[src/rtl/xc_malu_pkg.sv]
// Shared constants and encodings for the MALU divide engine.
package xc_malu_pkg;

  localparam int XC_MALU_XLEN = 32;
  localparam int XC_DIV_CNT_W = $clog2(XC_MALU_XLEN);

  typedef enum logic [1:0] {
    XC_DIV_IDLE = 2'd0,
    XC_DIV_RUN  = 2'd1,
    XC_DIV_DONE = 2'd2
  } xc_div_state_e;

  // Which accumulator drives the result once DONE.
  typedef enum logic [1:0] {
    XC_SEL_NONE = 2'd0,
    XC_SEL_QUO  = 2'd1,
    XC_SEL_REM  = 2'd2
  } xc_div_sel_e;

endpackage

[src/rtl/xc_malu_div_step.sv]
// One restoring-division step: shift {rem,quo} left, subtract divisor if it fits.
module xc_malu_div_step #(
  parameter int XLEN = 32
) (
  input  logic [XLEN-1:0] rem_i,
  input  logic [XLEN-1:0] quo_i,
  input  logic [XLEN-1:0] divisor_i,
  output logic [XLEN-1:0] rem_o,
  output logic [XLEN-1:0] quo_o
);

  logic [XLEN:0] rem_sh;
  logic [XLEN:0] trial;
  logic          borrow;

  assign rem_sh = {rem_i, quo_i[XLEN-1]};
  assign trial  = rem_sh - {1'b0, divisor_i};
  // rem stays below the divisor, so a non-negative trial never sets the top bit.
  assign borrow = trial[XLEN];

  assign rem_o = borrow ? rem_sh[XLEN-1:0] : trial[XLEN-1:0];
  assign quo_o = {quo_i[XLEN-2:0], ~borrow};

endmodule

[src/rtl/xc_malu_divider.sv]
// Iterative RV32M div/divu/rem/remu unit, 1 quotient bit per cycle, MALU valid/ready/flush responder.
module xc_malu_divider
  import xc_malu_pkg::*;
#(
  parameter int XLEN = XC_MALU_XLEN
) (
  input  logic            clock,
  input  logic            resetn,
  input  logic [XLEN-1:0] rs1,
  input  logic [XLEN-1:0] rs2,
  input  logic            flush,
  input  logic            valid,
  input  logic            uop_div,
  input  logic            uop_divu,
  input  logic            uop_rem,
  input  logic            uop_remu,
  output logic [XLEN-1:0] result,
  output logic            ready
);

  localparam int CNT_W = $clog2(XLEN);

  xc_div_state_e state_q, state_d;
  xc_div_sel_e   sel_q, sel_d;
  logic [CNT_W-1:0] cnt_q, cnt_d;
  logic [XLEN-1:0]  rem_q, rem_d;
  logic [XLEN-1:0]  quo_q, quo_d;
  logic [XLEN-1:0]  dvs_q, dvs_d;
  logic             negq_q, negq_d;
  logic             negr_q, negr_d;

  logic [XLEN-1:0] rem_nx, quo_nx;
  logic [XLEN-1:0] rs1_mag, rs2_mag;
  logic            op_sgn;
  xc_div_sel_e     op_sel;

  xc_malu_div_step #(.XLEN(XLEN)) u_step (
    .rem_i     (rem_q),
    .quo_i     (quo_q),
    .divisor_i (dvs_q),
    .rem_o     (rem_nx),
    .quo_o     (quo_nx)
  );

  // Uop decode with priority div > divu > rem > remu.
  always_comb begin
    op_sgn = 1'b0;
    op_sel = XC_SEL_NONE;
    if (uop_div) begin
      op_sgn = 1'b1;
      op_sel = XC_SEL_QUO;
    end else if (uop_divu) begin
      op_sel = XC_SEL_QUO;
    end else if (uop_rem) begin
      op_sgn = 1'b1;
      op_sel = XC_SEL_REM;
    end else if (uop_remu) begin
      op_sel = XC_SEL_REM;
    end
  end

  assign rs1_mag = (op_sgn && rs1[XLEN-1]) ? -rs1 : rs1;
  assign rs2_mag = (op_sgn && rs2[XLEN-1]) ? -rs2 : rs2;

  always_comb begin
    state_d = state_q;
    sel_d   = sel_q;
    cnt_d   = cnt_q;
    rem_d   = rem_q;
    quo_d   = quo_q;
    dvs_d   = dvs_q;
    negq_d  = negq_q;
    negr_d  = negr_q;
    case (state_q)
      XC_DIV_IDLE: begin
        if (valid && !flush) begin
          sel_d = op_sel;
          cnt_d = '0;
          if (rs2 == '0 || op_sel == XC_SEL_NONE) begin
            // Divide-by-zero answers come straight from the raw operands.
            state_d = XC_DIV_DONE;
            quo_d   = '1;
            rem_d   = rs1;
            dvs_d   = rs2;
            negq_d  = 1'b0;
            negr_d  = 1'b0;
          end else begin
            state_d = XC_DIV_RUN;
            quo_d   = rs1_mag;
            rem_d   = '0;
            dvs_d   = rs2_mag;
            negq_d  = op_sgn & (rs1[XLEN-1] ^ rs2[XLEN-1]);
            negr_d  = op_sgn & rs1[XLEN-1];
          end
        end
      end
      XC_DIV_RUN: begin
        rem_d = rem_nx;
        quo_d = quo_nx;
        if (cnt_q == CNT_W'(XLEN-1)) begin
          state_d = XC_DIV_DONE;
        end else begin
          cnt_d = cnt_q + CNT_W'(1);
        end
      end
      XC_DIV_DONE: state_d = XC_DIV_DONE;
      default:     state_d = XC_DIV_IDLE;
    endcase
    if (flush) begin
      state_d = XC_DIV_IDLE;
      cnt_d   = '0;
    end
  end

  always_ff @(posedge clock or negedge resetn) begin
    if (!resetn) begin
      state_q <= XC_DIV_IDLE;
      sel_q   <= XC_SEL_NONE;
      cnt_q   <= '0;
      rem_q   <= '0;
      quo_q   <= '0;
      dvs_q   <= '0;
      negq_q  <= 1'b0;
      negr_q  <= 1'b0;
    end else begin
      state_q <= state_d;
      sel_q   <= sel_d;
      cnt_q   <= cnt_d;
      rem_q   <= rem_d;
      quo_q   <= quo_d;
      dvs_q   <= dvs_d;
      negq_q  <= negq_d;
      negr_q  <= negr_d;
    end
  end

  assign ready = (state_q == XC_DIV_DONE);

  always_comb begin
    result = '0;
    if (ready) begin
      case (sel_q)
        XC_SEL_QUO: result = negq_q ? -quo_q : quo_q;
        XC_SEL_REM: result = negr_q ? -rem_q : rem_q;
        default:    result = '0;
      endcase
    end
  end

endmodule

[config.mk]
export PLATFORM = asap7
export DESIGN_NAME = xc_malu_divider
export DESIGN_NICKNAME = d
export VERILOG_FILES = /design/src/rtl/xc_malu_pkg.sv /design/src/rtl/xc_malu_div_step.sv /design/src/rtl/xc_malu_divider.sv
export SDC_FILE = /design/constraint.sdc
export NUM_CORES = 1
export LEC_CHECK = 0
export BUFFER_PORTS_ARGS = -buffer_cell BUFx2_ASAP7_75t_R
export CAP_MARGIN = 20
export CORE_MARGIN = 1
export CORE_UTILIZATION = 57
export CORNER = WC
export CTS_CLUSTER_DIAMETER = 15
export DETAILED_ROUTE_END_ITERATION = 10
export GPL_ROUTABILITY_DRIVEN = 0
export PLACE_DENSITY = 0.79
export REMOVE_ABC_BUFFERS = 1
export SLEW_MARGIN = 20
export SYNTH_ARGS = -nofsm -noshare
export SYNTH_HDL_FRONTEND = slang
export SYNTH_SLANG_ARGS = --single-unit
[constraint.sdc]
# times in ps, capacitances in fF
create_clock -name clock -period 1000 [get_ports clock]
set_input_delay 100 -clock clock [delete_from_list [all_inputs] [get_ports clock]]
set_output_delay 100 -clock clock [all_outputs]
set_load 3 [all_outputs]
Yosys cells after proc, flatten, opt, wreduce, memory -nomap -nowiden
Cells that the tools add are included.
{ "totals": {"ff_bits": 107, "input_bits": 72, "output_inout_bits": 33, "wordCells": 73} }
{ "classes": {"addsub": 6, "n_eq_ne": 9, "n_mux": 32, "bitwise_logic": 4, "reduce_logical": 14} }
{ "op_table": {"columns": ["op", "count"], "rows": [
  ["2-to-1 mux 32 bit", 11],
  ["one-hot mux 32 bit (2 select lines)", 3],
  ["negation 32 bit", 4],
  ["subtractor 33 x 32 -> 33 bit", 1],
  ["logical NOT 32 bit", 1],
  ["2-to-1 mux 2 bit", 8],
  ["2-to-1 mux 5 bit", 3],
  ["one-hot mux 5 bit (2 select lines)", 1],
  ["!= test 3 bit (second input constant)", 3],
  ["one-hot mux 2 bit (3 select lines)", 1],
  ["AND reduction 2 bit", 3],
  ["adder 5 x 1 -> 5 bit (second input constant)", 1],
  ["equality test 5 bit (second input constant)", 1],
  ["2-to-1 mux 1 bit", 5],
  ["equality test 2 x 1 -> 1 bit (second input constant)", 2],
  ["equality test 2 bit (second input constant)", 2],
  ["logical NOT 2 bit", 2],
  ["logical AND 1 bit", 3],
  ["AND reduction 3 bit", 1],
  ["nonzero test 3 bit", 1],
  ["bitwise AND 1 bit", 2],
  ["!= test 2 bit (second input constant)", 1],
  ["nonzero test 2 bit", 1],
  ["logical NOT 1 bit", 1],
  ["3 further kinds", 3]
]} }

Depth between registers and ports, before layout
Gate-level depths: netlist of run 1.
{ "depth": {"depth_word": 10, "ltp_mapped": 14, "depth_no_buf": 13} }

Hierarchy
From an unflattened synthesis of run 1, not the netlist that was laid out.
{ "hier_totals": {"cells_unflattened": 1547, "area_unflattened_um2": 186.289} }
{ "modules_own_cells": {"columns": ["mod", "n_inst", "cells_per_inst", "area_each_um2", "seq_area_each_um2"], "rows": [
  ["xc_malu_divider", 1, 1066, 134.267, 40.562],
  ["xc_malu_div_step", 1, 481, 52.021, 0.000]
]} }

Worst setup path after synthesis of run 1
Ideal clock, no wire load.
{ "synth_timing": {"path_type": "flip-flop to output port", "start": "reg rem_q[0]", "end": "out result[30]", "t_arrival_ps": 768.4, "required_ps": 900.0, "slack_ps": 131.6, "path_stages_with_launch": 14, "path_buffers": 2, "path_cell_list": "DFFASRHQNx1 -> BUFx4f -> AND5x1 -> AND4x2 -> AND4x2 -> AND5x2 -> AND5x1 -> AND3x1 -> AND2x2 -> AND3x1 -> NOR2x1 -> XNOR2x1 -> AO32x1 -> BUFx2"} }
{ "synth_via": {"elab_chain_cells": 4} }
{ "synth_lines": {"columns": ["element", "line", "source"], "rows": [
  ["start, declared", "xc_malu_divider.sv:26", "logic [XLEN-1:0] rem_q, rem_d;"],
  ["start signal, assigned", "xc_malu_divider.sv:129", "rem_q <= rem_d;"],
  ["negation 32 bit", "xc_malu_divider.sv:144", "XC_SEL_REM: result = negr_q ? -rem_q : rem_q;"],
  ["2-to-1 mux 32 bit", "xc_malu_divider.sv:144", null],
  ["one-hot mux 32 bit (2 select lines)", "xc_malu_divider.sv:142", "case (sel_q)"],
  ["2-to-1 mux 32 bit", "xc_malu_divider.sv:141", "if (ready) begin"],
  ["end, declared", "xc_malu_divider.sv:17", "output logic [XLEN-1:0] result,"]
]} }
No other way between the ends.

Final worst setup path of run 1
{ "layout_timing": {"start": "reg rem_q[3]", "end": "out result[29]"} }
Same word-level chain as after synthesis.

==> Flow_metrics.wiki, run 1 <==
{| class="wikitable"
! Metric !! Value
|-
| Result of the run || complete, no violations
|-
| Die outline width || 19.1 um
|-
| Launch point of the critical path || rem_q[3]$_DFFE_PN0P_
|-
| Detailed-routing wirelength on M2 || 1400 um
|-
| Clock insertion delay at the later pin of the skew report || 101 ps
|-
| CTS Root Cell || BUFx4_ASAP7_75t_R
|-
| Deepest clock path buffer count || 2
|-
| HPWL reported at the end of detailed placement || 2890 um
|-
| Total GRT Usage || 0.122
|-
| Number of top-level pins || 105
|-
| Max Cap Violations || 0
|-
| Post-CTS Hold Buffers || 0
|-
| First-pass GRT wire length || 5750 um
|-
| Number of standard-cell rows in the floorplan || 63
|-
| Routed wl M4 || 491 um
|-
| Via-per-instance ratio || 8.16
|-
| Endpoint of the worst setup timing path || result[29]
|-
| Post-synth ARST share || 1.00
|-
| Unrepaired setup endpoints after global routing || false
|-
| Antenna diode instance count || 0
|-
| Reg-to-reg critical path endpoint || rem_q[2]$_DFFE_PN0P_
|-
| Commonest non-fill, non-tap cell in the layout || AO21x1_ASAP7_75t_R
|-
| Arithmetic-cell share of the synthesized area counting full adders, half adders and majority gates || 0.00831
|-
| Final min period || 974 ps
|-
| Combinational family with the most area after synthesis || compound AO/OA/AOI/OAI gates
|-
| Final setup fails || 0
|-
| Top routing layer used || M5
|-
| Worst Setup Start Kind || register
|-
| Final Skew || 8.09 ps
|-
| Total DRC errors in the routed layout || 0
|-
| Count of clock tree sinks || 107
|-
| Post-synthesis compound-gate area fraction || 0.310
|-
| Switching share of total power || 0.405
|-
| Most frequent cells in the layout || AO21x1_ASAP7_75t_R, BUFx2_ASAP7_75t_R, OA21x2_ASAP7_75t_R, XNOR2x2_ASAP7_75t_R, AND2x2_ASAP7_75t_R
|-
| Overflow left after global routing || 0
|-
| Final instance count without filler cells || 1,616
|-
| Achievable frequency || 1030 MHz
|-
| Largest fanout on the critical path || 6
|-
| Power Density || 4030 nW/um^2
|-
| Critical path start-end classification || register to primary output
|-
| Number of nets with antenna violations after routing || 0
|-
| R2r startpoint || rem_q[8]$_DFFE_PN0P_
|-
| Via total after detailed routing || 13,200
|-
| Number of standard cells after synthesis || 1,319
|-
| Clock transition at the register clock pins on the worst setup and hold paths after CTS || 47 ps
|-
| Layout overhead on the synthesized area || 8.90%
|-
| Fill cell instance count of the final layout || 1,597
|-
| Largest net degree at the start of global routing || 55
|-
| Worst max-slew margin expressed relative to the limit || 0.251
|-
| Initial Util || 0.574
|-
| Number of buffers inserted during clock tree synthesis || 9
|-
| Wire length reported by the detailed router || 3700 um
|-
| Register-to-Register Setup Slack || 196 ps
|-
| Post-synthesis sequential element count || 107
|-
| Number of detailed-route iterations in the first pass || 4
|-
| Period utilization || 0.974
|-
| Wire length per cell after detailed routing || 2.29 um
|-
| DIE AREA || 365 sq um
|-
| Share of post-route cells with drive strength above 1 || 0.437
|-
| Count of input and output buffers || 104
|-
| Routed length on M3 || 1730 um
|-
| Final Hold Violating Endpoints || 0
|-
| R2r worst-path depth || 12
|-
| Syn. warnings || 1
|-
| Core Box Area || 290 sq um
|-
| Vert. Die Dim || 19.1 um
|-
| DP Cell Count || 1,585
|-
| Number of DRC markers in iteration 0 || 346
|-
| Cell variety after synth || 46
|-
| TritonCTS clock tree || done
|-
| Top flip-flop cell by instance count after synthesis || DFFASRHQNx1_ASAP7_75t_R
|-
| Share of total power in combinational logic || 0.668
|-
| Total negative slack for setup checks || 0 ps
|-
| Worst EP required || 900 ps
|-
| Worst-Margin Slew || 240 ps
|-
| Arrival @ worst endpoint || 874 ps
|-
| Synthesized area per cell || 0.126 sq um
|-
| Static Leakage || 1860 nW
|-
| Part of the Yosys area used for sequential elements || 0.243
|-
| Simple-gate share of the synthesized area || 0.215
|-
| Reg power frac || 0.253
|-
| Final Slew Violations || 0
|-
| Combined area of all synthesized cells || 167 sq um
|-
| Nature of the critical path endpoint || primary output
|-
| Number of nets in the final layout || 1,558
|-
| Worst supply voltage drop on vdd || 2650 uV
|-
| Internal Pwr Total || 0.433 mW
|-
| Hold Crit Class || primary input to async pin
|-
| Xor and xnor fraction of the mapped netlist area || 0.163
|-
| Number of global-route vias before repair || 11,300
|-
| Clock Power Share || 0.079
|-
| Switching power || 0.296 mW
|-
| H-Tree Level Count || 3
|}
-- power groups by stage --
| stage | Clock [mW] | Sequential (mW) | Combinational, mW |
|---|---|---|---|
| 2_1_floorplan | 0 | 0.184 | 0.420 |
| 3_3_place_gp | 0 | 0.187 | 0.474 |
| 3_5_place_dp | 0 | 0.188 | 0.479 |
| 4_1_cts | 0.0579 | 0.185 | 0.480 |
| 5_1_grt | 0.0607 | 0.188 | 0.508 |
| 6_report | 0.0577 | 0.185 | 0.489 |
-- worst min path at each step --
stage / slack (ps) / from / cells past startpoint / endpoint
after CTS: 26 / resetn / 1 / quo_q[28]$_DFFE_PN0P_
after floorplan: 72 / resetn / 0 / cnt_q[0]$_DFFE_PN0P_
after global routing: 8 / resetn / 2 / quo_q[30]$_DFFE_PN0P_
after detailed placement: 90 / dvs_q[1]$_DFFE_PN0P_ / 1 / dvs_q[1]$_DFFE_PN0P_
after global placement: 84 / dvs_q[1]$_DFFE_PN0P_ / 1 / dvs_q[1]$_DFFE_PN0P_
final: 15 / resetn / 2 / quo_q[30]$_DFFE_PN0P_
-- Yosys cell counts, types with 10 or more instances --
cell / n / area [sq um]
AND2x2_ASAP7_75t_R: 119 / 10.4
AND3x1_ASAP7_75t_R: 73 / 6.39
AND4x1_ASAP7_75t_R: 12 / 1.22
AO21x1_ASAP7_75t_R: 143 / 12.5
AO221x1_ASAP7_75t_R: 25 / 3.65
AO22x1_ASAP7_75t_R: 20 / 2.62
AO32x1_ASAP7_75t_R: 22 / 2.57
AOI21x1_ASAP7_75t_R: 18 / 2.10
BUFx2_ASAP7_75t_R: 83 / 6.05
DFFASRHQNx1_ASAP7_75t_R: 107 / 40.6
INVx1_ASAP7_75t_R: 75 / 3.28
NAND2x1_ASAP7_75t_R: 47 / 4.11
NOR2x1_ASAP7_75t_R: 22 / 1.92
OA211x2_ASAP7_75t_R: 20 / 2.33
OA21x2_ASAP7_75t_R: 125 / 12.8
OAI21x1_ASAP7_75t_R: 72 / 8.40
OR2x2_ASAP7_75t_R: 34 / 2.97
OR3x1_ASAP7_75t_R: 56 / 4.90
OR4x1_ASAP7_75t_R: 13 / 1.33
OR5x1_ASAP7_75t_R: 10 / 1.17
XNOR2x2_ASAP7_75t_R: 120 / 19.2
XOR2x2_ASAP7_75t_R: 47 / 7.54
-- cells by family (layout without fill, tap and decap cells) --
logic type      Yosys count  in the layout
compound gates          472            472
xor+xnor                169            169
fa+ha+maj                10             10
buf+inv                 165            230
flops                   107            107
other cells               1            107
simple gates            395            395
-- sequential cells by signal, summed over array words and instances, names as in the netlist --
signal   count
cnt_q        5
dvs_q       32
negq_q       1
negr_q       1
quo_q       32
rem_q       32
sel_q        2
state_q      2
-- worst max-delay path, cell delays in order, from the launching register on --
cell and delay (ps):
DFFASRHQNx1_ASAP7_75t_R 99, AND5x2_ASAP7_75t_R 75, AND4x2_ASAP7_75t_R 72, AND4x2_ASAP7_75t_R 72, AND5x2_ASAP7_75t_R 76, AND5x1_ASAP7_75t_R 80, AND3x1_ASAP7_75t_R 56, AND2x2_ASAP7_75t_R 46
AO21x1_ASAP7_75t_R 41, XNOR2x2_ASAP7_75t_R 58, AO33x2_ASAP7_75t_R 57, BUFx2_ASAP7_75t_R 39
-- area by class of cell --
cell class | instances | area (sq um) | area share
clock inverter | 2 | 0.190 | 0.00104
sequential | 107 | 40.6 | 0.223
timing repair buffer | 139 | 11.3 | 0.0625
tie | 107 | 4.68 | 0.0258
multi-input combinational | 1046 | 116 | 0.640
tap | 126 | 3.67 | 0.0202
inverter | 75 | 3.28 | 0.0181
clock buffer | 14 | 1.65 | 0.00907
-- repair_timing --
item | in CTS | in global routing
setup buffers | 0 | 7
gates resized for setup | 0 | 2
setup endpoints to repair | 0 | 2
endpoints found under the hold margin | 0 | 0
-- layer usage --
layer | up-vias | track usage
M1 | 4898 | -
M2 | 7213 | 0.310
M3 | 992 | 0.235
M4 | 83 | 0.0262
M5 | 0 | 0.0229
M6 | 0 | 0
M7 | - | 0
-- through the flow --
step / instance area [sq um] / util / hold WS, ps / power, mW / setup WS, ps
after floorplan: 165 / - / 71.8 / 0.604 / 112
after global placement: 177 / 0.611 / 84.3 / 0.661 / 115
after detailed placement: 177 / 0.611 / 89.9 / 0.666 / 108
after CTS: 179 / 0.617 / 25.6 / 0.722 / 9.00
after global routing: 182 / 0.626 / 7.99 / 0.757 / 2.68
final: 182 / 0.626 / 15.3 / 0.731 / 25.6
No activity file was read; power rests on OpenSTA's default activity.
==> run 2: changes to the inputs <==
Settings changed: GPL_ROUTABILITY_DRIVEN 0 to default, RECOVER_POWER from default to 25.
==> Flow_metrics.wiki, run 2 (synthesis gave the netlist of run 1 again) <==
{| class="wikitable"
! Metric !! Value
|-
| Result of the run || complete, no violations (unchanged)
|-
| Overflow left after global routing || 0 (unchanged)
|-
| Number of nets in the final layout || 1,558 (unchanged)
|-
| Initial Util || 0.574 (unchanged)
|-
| Total negative slack for setup checks || 0 ps (unchanged)
|-
| Power Density || 4040 nW/um^2 (was 4030 nW/um^2)
|-
| Share of total power in combinational logic || 0.668 (about the same)
|-
| Number of DRC markers in iteration 0 || 325 (was 346)
|-
| Number of standard-cell rows in the floorplan || 63 (unchanged)
|-
| TritonCTS clock tree || done (unchanged)
|-
| Fill cell instance count of the final layout || 1,603 (was 1,597)
|-
| Number of global-route vias before repair || 11,300 (unchanged)
|-
| Vert. Die Dim || 19.1 um (unchanged)
|-
| Registers with the most flip-flops || dvs_q: 32 flops, quo_q: 32 flops, rem_q: 32 flops (unchanged)
|-
| Critical path, cell by cell || AND5x2, AND4x2, AND4x2, AND5x2, AND5x1, AND3x1, AND2x2, AO21x1, XNOR2x2, AO33x2, BUFx2 (unchanged)
|-
| Final setup margin || 25.8 ps (was 25.6 ps)
|-
| Deepest clock path buffer count || 2 (unchanged)
|-
| Achievable frequency || 1030 MHz (about the same)
|-
| Placed cell area || 177 sq um (unchanged)
|-
| Delay of the slowest cell on the worst path || 99 ps (about the same)
|-
| Max Cap Violations || 0 (unchanged)
|-
| Via total after detailed routing || 13,100 (was 13,200)
|-
| Register-to-Register Setup Slack || 193 ps (was 196 ps)
|-
| Wire length reported by the detailed router || 3700 um (unchanged)
|-
| Most frequent cells in the layout || AO21x1_ASAP7_75t_R, BUFx2_ASAP7_75t_R, OA21x2_ASAP7_75t_R, XNOR2x2_ASAP7_75t_R, AND2x2_ASAP7_75t_R (unchanged)
|-
| Number of nets with antenna violations after routing || 0 (unchanged)
|-
| Period utilization || 0.974 (about the same)
|-
| Static Leakage || 1850 nW (was 1860 nW)
|-
| Setup slack at placement || 108 ps (unchanged)
|-
| Commonest non-fill, non-tap cell in the layout || AO21x1_ASAP7_75t_R (unchanged)
|-
| Critical-path top delay cell || DFFASRHQNx1_ASAP7_75t_R (unchanged)
|-
| Routability cong. || 0.629
|-
| Wire length per cell after detailed routing || 2.29 um (unchanged)
|-
| Share of post-route cells with drive strength above 1 || 0.437 (unchanged)
|-
| Unrepaired setup endpoints after global routing || false (unchanged)
|-
| Worst-Margin Slew || 239 ps (was 240 ps)
|-
| CTS Root Cell || BUFx4_ASAP7_75t_R (unchanged)
|-
| First-pass GRT wire length || 5750 um (unchanged)
|-
| Final std cell area, no fill || 181 sq um (was 182 sq um)
|-
| Switching power || 0.297 mW (was 0.296 mW)
|-
| Core Util, Final || 0.624 (was 0.626)
|-
| Arrival @ worst endpoint || 874 ps (about the same)
|-
| Reg-to-reg critical path endpoint || rem_q[2]$_DFFE_PN0P_ (unchanged)
|-
| Critical path start-end classification || register to primary output (unchanged)
|-
| Largest net degree at the start of global routing || 55 (unchanged)
|-
| Number of top-level pins || 105 (unchanged)
|-
| Final instance count without filler cells || 1,616 (unchanged)
|-
| Largest fanout on the critical path || 6 (unchanged)
|-
| Clock Power Share || 0.079 (about the same)
|-
| Final Slew Violations || 0 (unchanged)
|-
| Endpoint of the worst setup timing path || result[29] (unchanged)
|-
| Total GRT Usage || 0.122 (unchanged)
|-
| Final setup fails || 0 (unchanged)
|-
| Final Hold Violating Endpoints || 0 (unchanged)
|-
| Number of buffers inserted during clock tree synthesis || 9 (unchanged)
|-
| Count of input and output buffers || 104 (unchanged)
|-
| Worst Setup Start Kind || register (unchanged)
|-
| Reg power frac || 0.253 (about the same)
|-
| Core Box Area || 290 sq um (unchanged)
|-
| Clock transition at the register clock pins on the worst setup and hold paths after CTS || 47 ps (about the same)
|-
| Layout overhead on the synthesized area || 8.60% (was 8.90%)
|-
| Die outline width || 19.1 um (unchanged)
|-
| R2r startpoint || rem_q[8]$_DFFE_PN0P_ (unchanged)
|-
| Worst max-slew margin expressed relative to the limit || 0.253 (was 0.251)
|-
| DP Cell Count || 1,585 (unchanged)
|-
| H-Tree Level Count || 3 (unchanged)
|-
| Switching share of total power || 0.406 (was 0.405)
|-
| Internal Pwr Total || 0.433 mW (about the same)
|-
| Via-per-instance ratio || 8.13 (was 8.16)
|-
| R2r worst-path depth || 12 (unchanged)
|-
| Hold Crit Class || primary input to register (was primary input to async pin)
|-
| HPWL reported at the end of detailed placement || 2890 um (unchanged)
|-
| Worst supply voltage drop on vdd || 2650 uV (about the same)
|-
| Post-layout total power || 0.731 mW (about the same)
|-
| Clock insertion delay at the later pin of the skew report || 102 ps (was 101 ps)
|-
| Total DRC errors in the routed layout || 0 (unchanged)
|-
| DIE AREA || 365 sq um (unchanged)
|-
| Worst EP required || 900 ps (about the same)
|-
| Post-CTS Hold Buffers || 0 (unchanged)
|-
| Number of detailed-route iterations in the first pass || 4 (unchanged)
|-
| Antenna diode instance count || 0 (unchanged)
|-
| Launch point of the critical path || rem_q[3]$_DFFE_PN0P_ (unchanged)
|-
| Final Skew || 8.18 ps (was 8.09 ps)
|-
| Count of clock tree sinks || 107 (unchanged)
|-
| Worst hold slack across all endpoints || 33.3 ps (was 15.3 ps)
|-
| Final min period || 974 ps (about the same)
|-
| Nature of the critical path endpoint || primary output (unchanged)
|}
[run 2: cell count changes in the layout (fill, tap and decap cells not counted)]
cell,before,now
BUFx2_ASAP7_75t_R,127,130
BUFx16f_ASAP7_75t_R,2,0
BUFx3_ASAP7_75t_R,4,3
[run 2: power by group through the flow]
stage	Combinational (mW)	Clock [mW]	Sequential, mW
floorplan	0.420	0	0.184
global placement	0.474	0	0.187
detailed placement	0.479	0	0.188
CTS	0.480	0.0579	0.185
global route	0.508	0.0607	0.188
finish	0.488	0.0581	0.185
[run 2: how the worst min path moves through the flow]
stage                         start                     to  slack [ps]  cells past startpoint
2_1_floorplan                resetn   cnt_q[0]$_DFFE_PN0P_          72                      0
5_1_grt                    uop_divu   sel_q[1]$_DFFE_PN0P_          28                      3
6_report                   uop_divu   sel_q[1]$_DFFE_PN0P_          33                      3
3_3_place_gp   dvs_q[1]$_DFFE_PN0P_   dvs_q[1]$_DFFE_PN0P_          84                      1
4_1_cts                      resetn  quo_q[28]$_DFFE_PN0P_          26                      1
3_5_place_dp   dvs_q[1]$_DFFE_PN0P_   dvs_q[1]$_DFFE_PN0P_          90                      1
[run 2: repair_timing]
action	in CTS	in global routing
setup endpoints to repair	0	2
gates resized for setup	0	2
setup buffers	0	7
[run 2: area by class of cell]
class | instances | area, sq um | share of cell area
tap | 126 | 3.67 | 0.0203
timing repair buffer | 139 | 10.8 | 0.0598
clock inverter | 2 | 0.190 | 0.00105
sequential | 107 | 40.6 | 0.224
clock buffer | 14 | 1.65 | 0.00910
tie | 107 | 4.68 | 0.0258
multi-input combinational | 1046 | 116 | 0.642
inverter | 75 | 3.28 | 0.0181
[run 2: worst max-delay path, delay by kind of cell, from the launching register on]
family | cells | cell delay, ps
DFF | 1 | 99
and+or+nand+nor | 7 | 477
AOI/OAI and AO/OA | 2 | 98
xor gates and xnor gates | 1 | 58
buffers and inverters | 1 | 39
[run 2: layer usage]
metal	GRT usage	routed length, um	part of all wire
M2	0.310	1400	0.38
M3	0.235	1730	0.47
M4	0.0262	488	0.13
M5	0.0229	81	0.022
M6	0	0	0
M7	0	0	0
==> run 3: changes to the inputs <==
Settings changed: CTS_BUF_LIST from default to BUFx16f_ASAP7_75t_R.
==> Flow_metrics.wiki, run 3 (synthesis gave the netlist of run 1 again) <==
{| class="wikitable"
! Metric !! Value
|-
| Fill cell instance count of the final layout || 1,596 (was 1,603)
|-
| Routed wl M4 || 489 um (was 488 um)
|-
| Final setup fails || 0 (unchanged)
|-
| Final Skew || 7.27 ps (was 8.18 ps)
|-
| Final Slew Violations || 0 (unchanged)
|-
| Switching power || 0.302 mW (was 0.297 mW)
|-
| Post-cts repair resize count || 0 (unchanged)
|-
| Clock transition at the register clock pins on the worst setup and hold paths after CTS || 20 ps (was 47 ps)
|-
| Via-per-instance ratio || 8.15 (was 8.13)
|-
| R2r startpoint || rem_q[8]$_DFFE_PN0P_ (unchanged)
|-
| Number of nets with antenna violations after routing || 0 (unchanged)
|-
| Number of buffers inserted during clock tree synthesis || 9 (unchanged)
|-
| Max Cap Violations || 0 (unchanged)
|-
| Wire length reported by the detailed router || 3720 um (was 3700 um)
|-
| Most frequent cells in the layout || AO21x1_ASAP7_75t_R, OA21x2_ASAP7_75t_R, BUFx2_ASAP7_75t_R, XNOR2x2_ASAP7_75t_R, AND2x2_ASAP7_75t_R (was AO21x1_ASAP7_75t_R, BUFx2_ASAP7_75t_R, OA21x2_ASAP7_75t_R, XNOR2x2_ASAP7_75t_R, AND2x2_ASAP7_75t_R)
|-
| Clock insertion delay at the later pin of the skew report || 71 ps (was 102 ps)
|-
| Critical path start-end classification || register to primary output (unchanged)
|-
| Hold_sp || uop_divu (unchanged)
|-
| DP Cell Count || 1,585 (unchanged)
|-
| Switching share of total power || 0.396 (was 0.406)
|-
| Final min period || 956 ps (was 974 ps)
|-
| Worst Setup Start Kind || register (unchanged)
|-
| Share of total power in combinational logic || 0.638 (was 0.668)
|-
| Deepest clock path buffer count || 2 (unchanged)
|-
| Clock Power Share || 0.117 (was 0.079)
|-
| Total GRT Usage || 0.123 (was 0.122)
|-
| Largest fanout on the critical path || 7 (was 6)
|-
| Via total after detailed routing || 13,100 (about the same)
|-
| Final Hold Violating Endpoints || 0 (unchanged)
|-
| Hold Crit Class || primary input to register (unchanged)
|-
| Nature of the critical path endpoint || primary output (unchanged)
|-
| Routed length on M3 || 1740 um (was 1730 um)
|-
| Core Box Area || 290 sq um (unchanged)
|-
| Internal Pwr Total || 0.458 mW (was 0.433 mW)
|-
| Die outline width || 19.1 um (unchanged)
|-
| Power Density || 4190 nW/um^2 (was 4040 nW/um^2)
|-
| Number of standard-cell rows in the floorplan || 63 (unchanged)
|-
| HPWL reported at the end of detailed placement || 2890 um (unchanged)
|-
| DIE AREA || 365 sq um (unchanged)
|-
| Total DRC errors in the routed layout || 0 (unchanged)
|-
| Post-CTS Hold Buffers || 0 (unchanged)
|-
| Registers with the most flip-flops || dvs_q: 32 flops, quo_q: 32 flops, rem_q: 32 flops (unchanged)
|-
| Final instance count without filler cells || 1,609 (was 1,616)
|-
| Share of post-route cells with drive strength above 1 || 0.432 (was 0.437)
|-
| Number of top-level pins || 105 (unchanged)
|-
| Layout overhead on the synthesized area || 9.08% (was 8.60%)
|-
| Number of global-route vias before repair || 11,300 (about the same)
|-
| Core Util, Final || 0.627 (was 0.624)
|-
| Result of the run || complete, no violations (unchanged)
|-
| Total negative slack for setup checks || 0 ps (unchanged)
|-
| Static Leakage || 1880 nW (was 1850 nW)
|-
| Worst supply voltage drop on vdd || 2630 uV (was 2650 uV)
|-
| Number of nets in the final layout || 1,551 (was 1,558)
|-
| Largest net degree at the start of global routing || 55 (unchanged)
|-
| Achievable frequency || 1050 MHz (was 1030 MHz)
|-
| Wire length per cell after detailed routing || 2.31 um (was 2.29 um)
|-
| First-pass GRT wire length || 5790 um (was 5750 um)
|-
| Count of input and output buffers || 104 (unchanged)
|-
| Initial Util || 0.574 (unchanged)
|-
| H-Tree Level Count || 3 (unchanged)
|-
| Routability cong. || 0.629 (unchanged)
|-
| Unrepaired setup endpoints after global routing || false (unchanged)
|-
| Commonest non-fill, non-tap cell in the layout || AO21x1_ASAP7_75t_R (unchanged)
|-
| Vert. Die Dim || 19.1 um (unchanged)
|-
| Count of clock tree sinks || 107 (unchanged)
|-
| Worst EP required || 900 ps (about the same)
|-
| Number of setup buffers added after CTS || 0 (unchanged)
|-
| Reg power frac || 0.245 (was 0.253)
|-
| Launch point of the critical path || quo_q[1]$_DFFE_PN0P_ (was rem_q[3]$_DFFE_PN0P_)
|-
| Detailed-routing wirelength on M2 || 1410 um (was 1400 um)
|-
| Number of DRC markers in iteration 0 || 338 (was 325)
|-
| Antenna diode instance count || 0 (unchanged)
|-
| Arrival @ worst endpoint || 856 ps (was 874 ps)
|-
| Overflow left after global routing || 0 (unchanged)
|-
| TritonCTS clock tree || done (unchanged)
|-
| CTS Root Cell || BUFx16f_ASAP7_75t_R (was BUFx4_ASAP7_75t_R)
|-
| Worst-Margin Slew || 240 ps (was 239 ps)
|-
| Number of detailed-route iterations in the first pass || 4 (unchanged)
|-
| Worst max-slew margin expressed relative to the limit || 0.250 (was 0.253)
|-
| Period utilization || 0.956 (was 0.974)
|}
## run 3: changes by cell type in the layout (fill, tap and decap cells not counted), sizes merged
cell	before	now
BUF	153	141
INV	77	82
## run 3: worst paths after layout
check,end,slack (ps),cells past startpoint
setup reg to reg,rem_q[2]$_DFFE_PN0P_,199,12
hold / removal,sel_q[1]$_DFFE_PN0P_,72,3
setup / recovery,result[31],44,12
max in group asynchronous,quo_q[23]$_DFFE_PN0P_,693,4
min in group asynchronous,quo_q[28]$_DFFE_PN0P_,95,2
hold reg to reg,dvs_q[1]$_DFFE_PN0P_,90,1
## run 3: power by group through the flow
stage | logic (mW) | clock network (mW) | registers [mW]
global placement | 0.474 | 0 | 0.187
CTS | 0.480 | 0.0890 | 0.186
detailed placement | 0.479 | 0 | 0.188
global route | 0.505 | 0.0920 | 0.190
finish | 0.486 | 0.0890 | 0.187
floorplan | 0.420 | 0 | 0.184
## run 3: cell type report
cell class	instances	area, sq um	share of cell area
multi-input cells	1046	116	0.638
flip-flops and latches	107	40.6	0.223
repair buffers	132	10.3	0.0568
tie cells	107	4.68	0.0257
well taps	126	3.67	0.0202
inverters	75	3.28	0.0180
clock buffers	9	2.89	0.0159
clock inverters	7	0.452	0.00249
## run 3: worst max-delay path, stage by stage, from the launching register on
cell and delay (ps):
DFFASRHQNx1_ASAP7_75t_R 122, AND5x1_ASAP7_75t_R 89, AND3x1_ASAP7_75t_R 71, AND3x1_ASAP7_75t_R 68, AND3x1_ASAP7_75t_R 72, AND3x1_ASAP7_75t_R 65
AND2x2_ASAP7_75t_R 40, AND3x1_ASAP7_75t_R 58, AND3x1_ASAP7_75t_R 48, NOR2x1_ASAP7_75t_R 18, XNOR2x2_ASAP7_75t_R 49, AO32x1_ASAP7_75t_R 44
BUFx2_ASAP7_75t_R 38
## run 3: stage by stage
step	instance area, sq um	setup WS (ps)	hold slack [ps]	total power, mW
6_report	182	44.4	71.9	0.762
5_1_grt	182	23.4	72.7	0.787
4_1_cts	181	50.5	69.5	0.756
3_5_place_dp	177	108	89.9	0.666
3_3_place_gp	177	115	84.3	0.661
2_1_floorplan	165	112	71.8	0.604
## run 3: per-layer routing
layer	share of wire	vias up	GRT usage
M6	0	0	0
M3	0.47	1006	0.239
M7	0	-	0
M2	0.38	7136	0.311
M5	0.022	0	0.0218
M4	0.13	83	0.0276
M1	-	4884	-
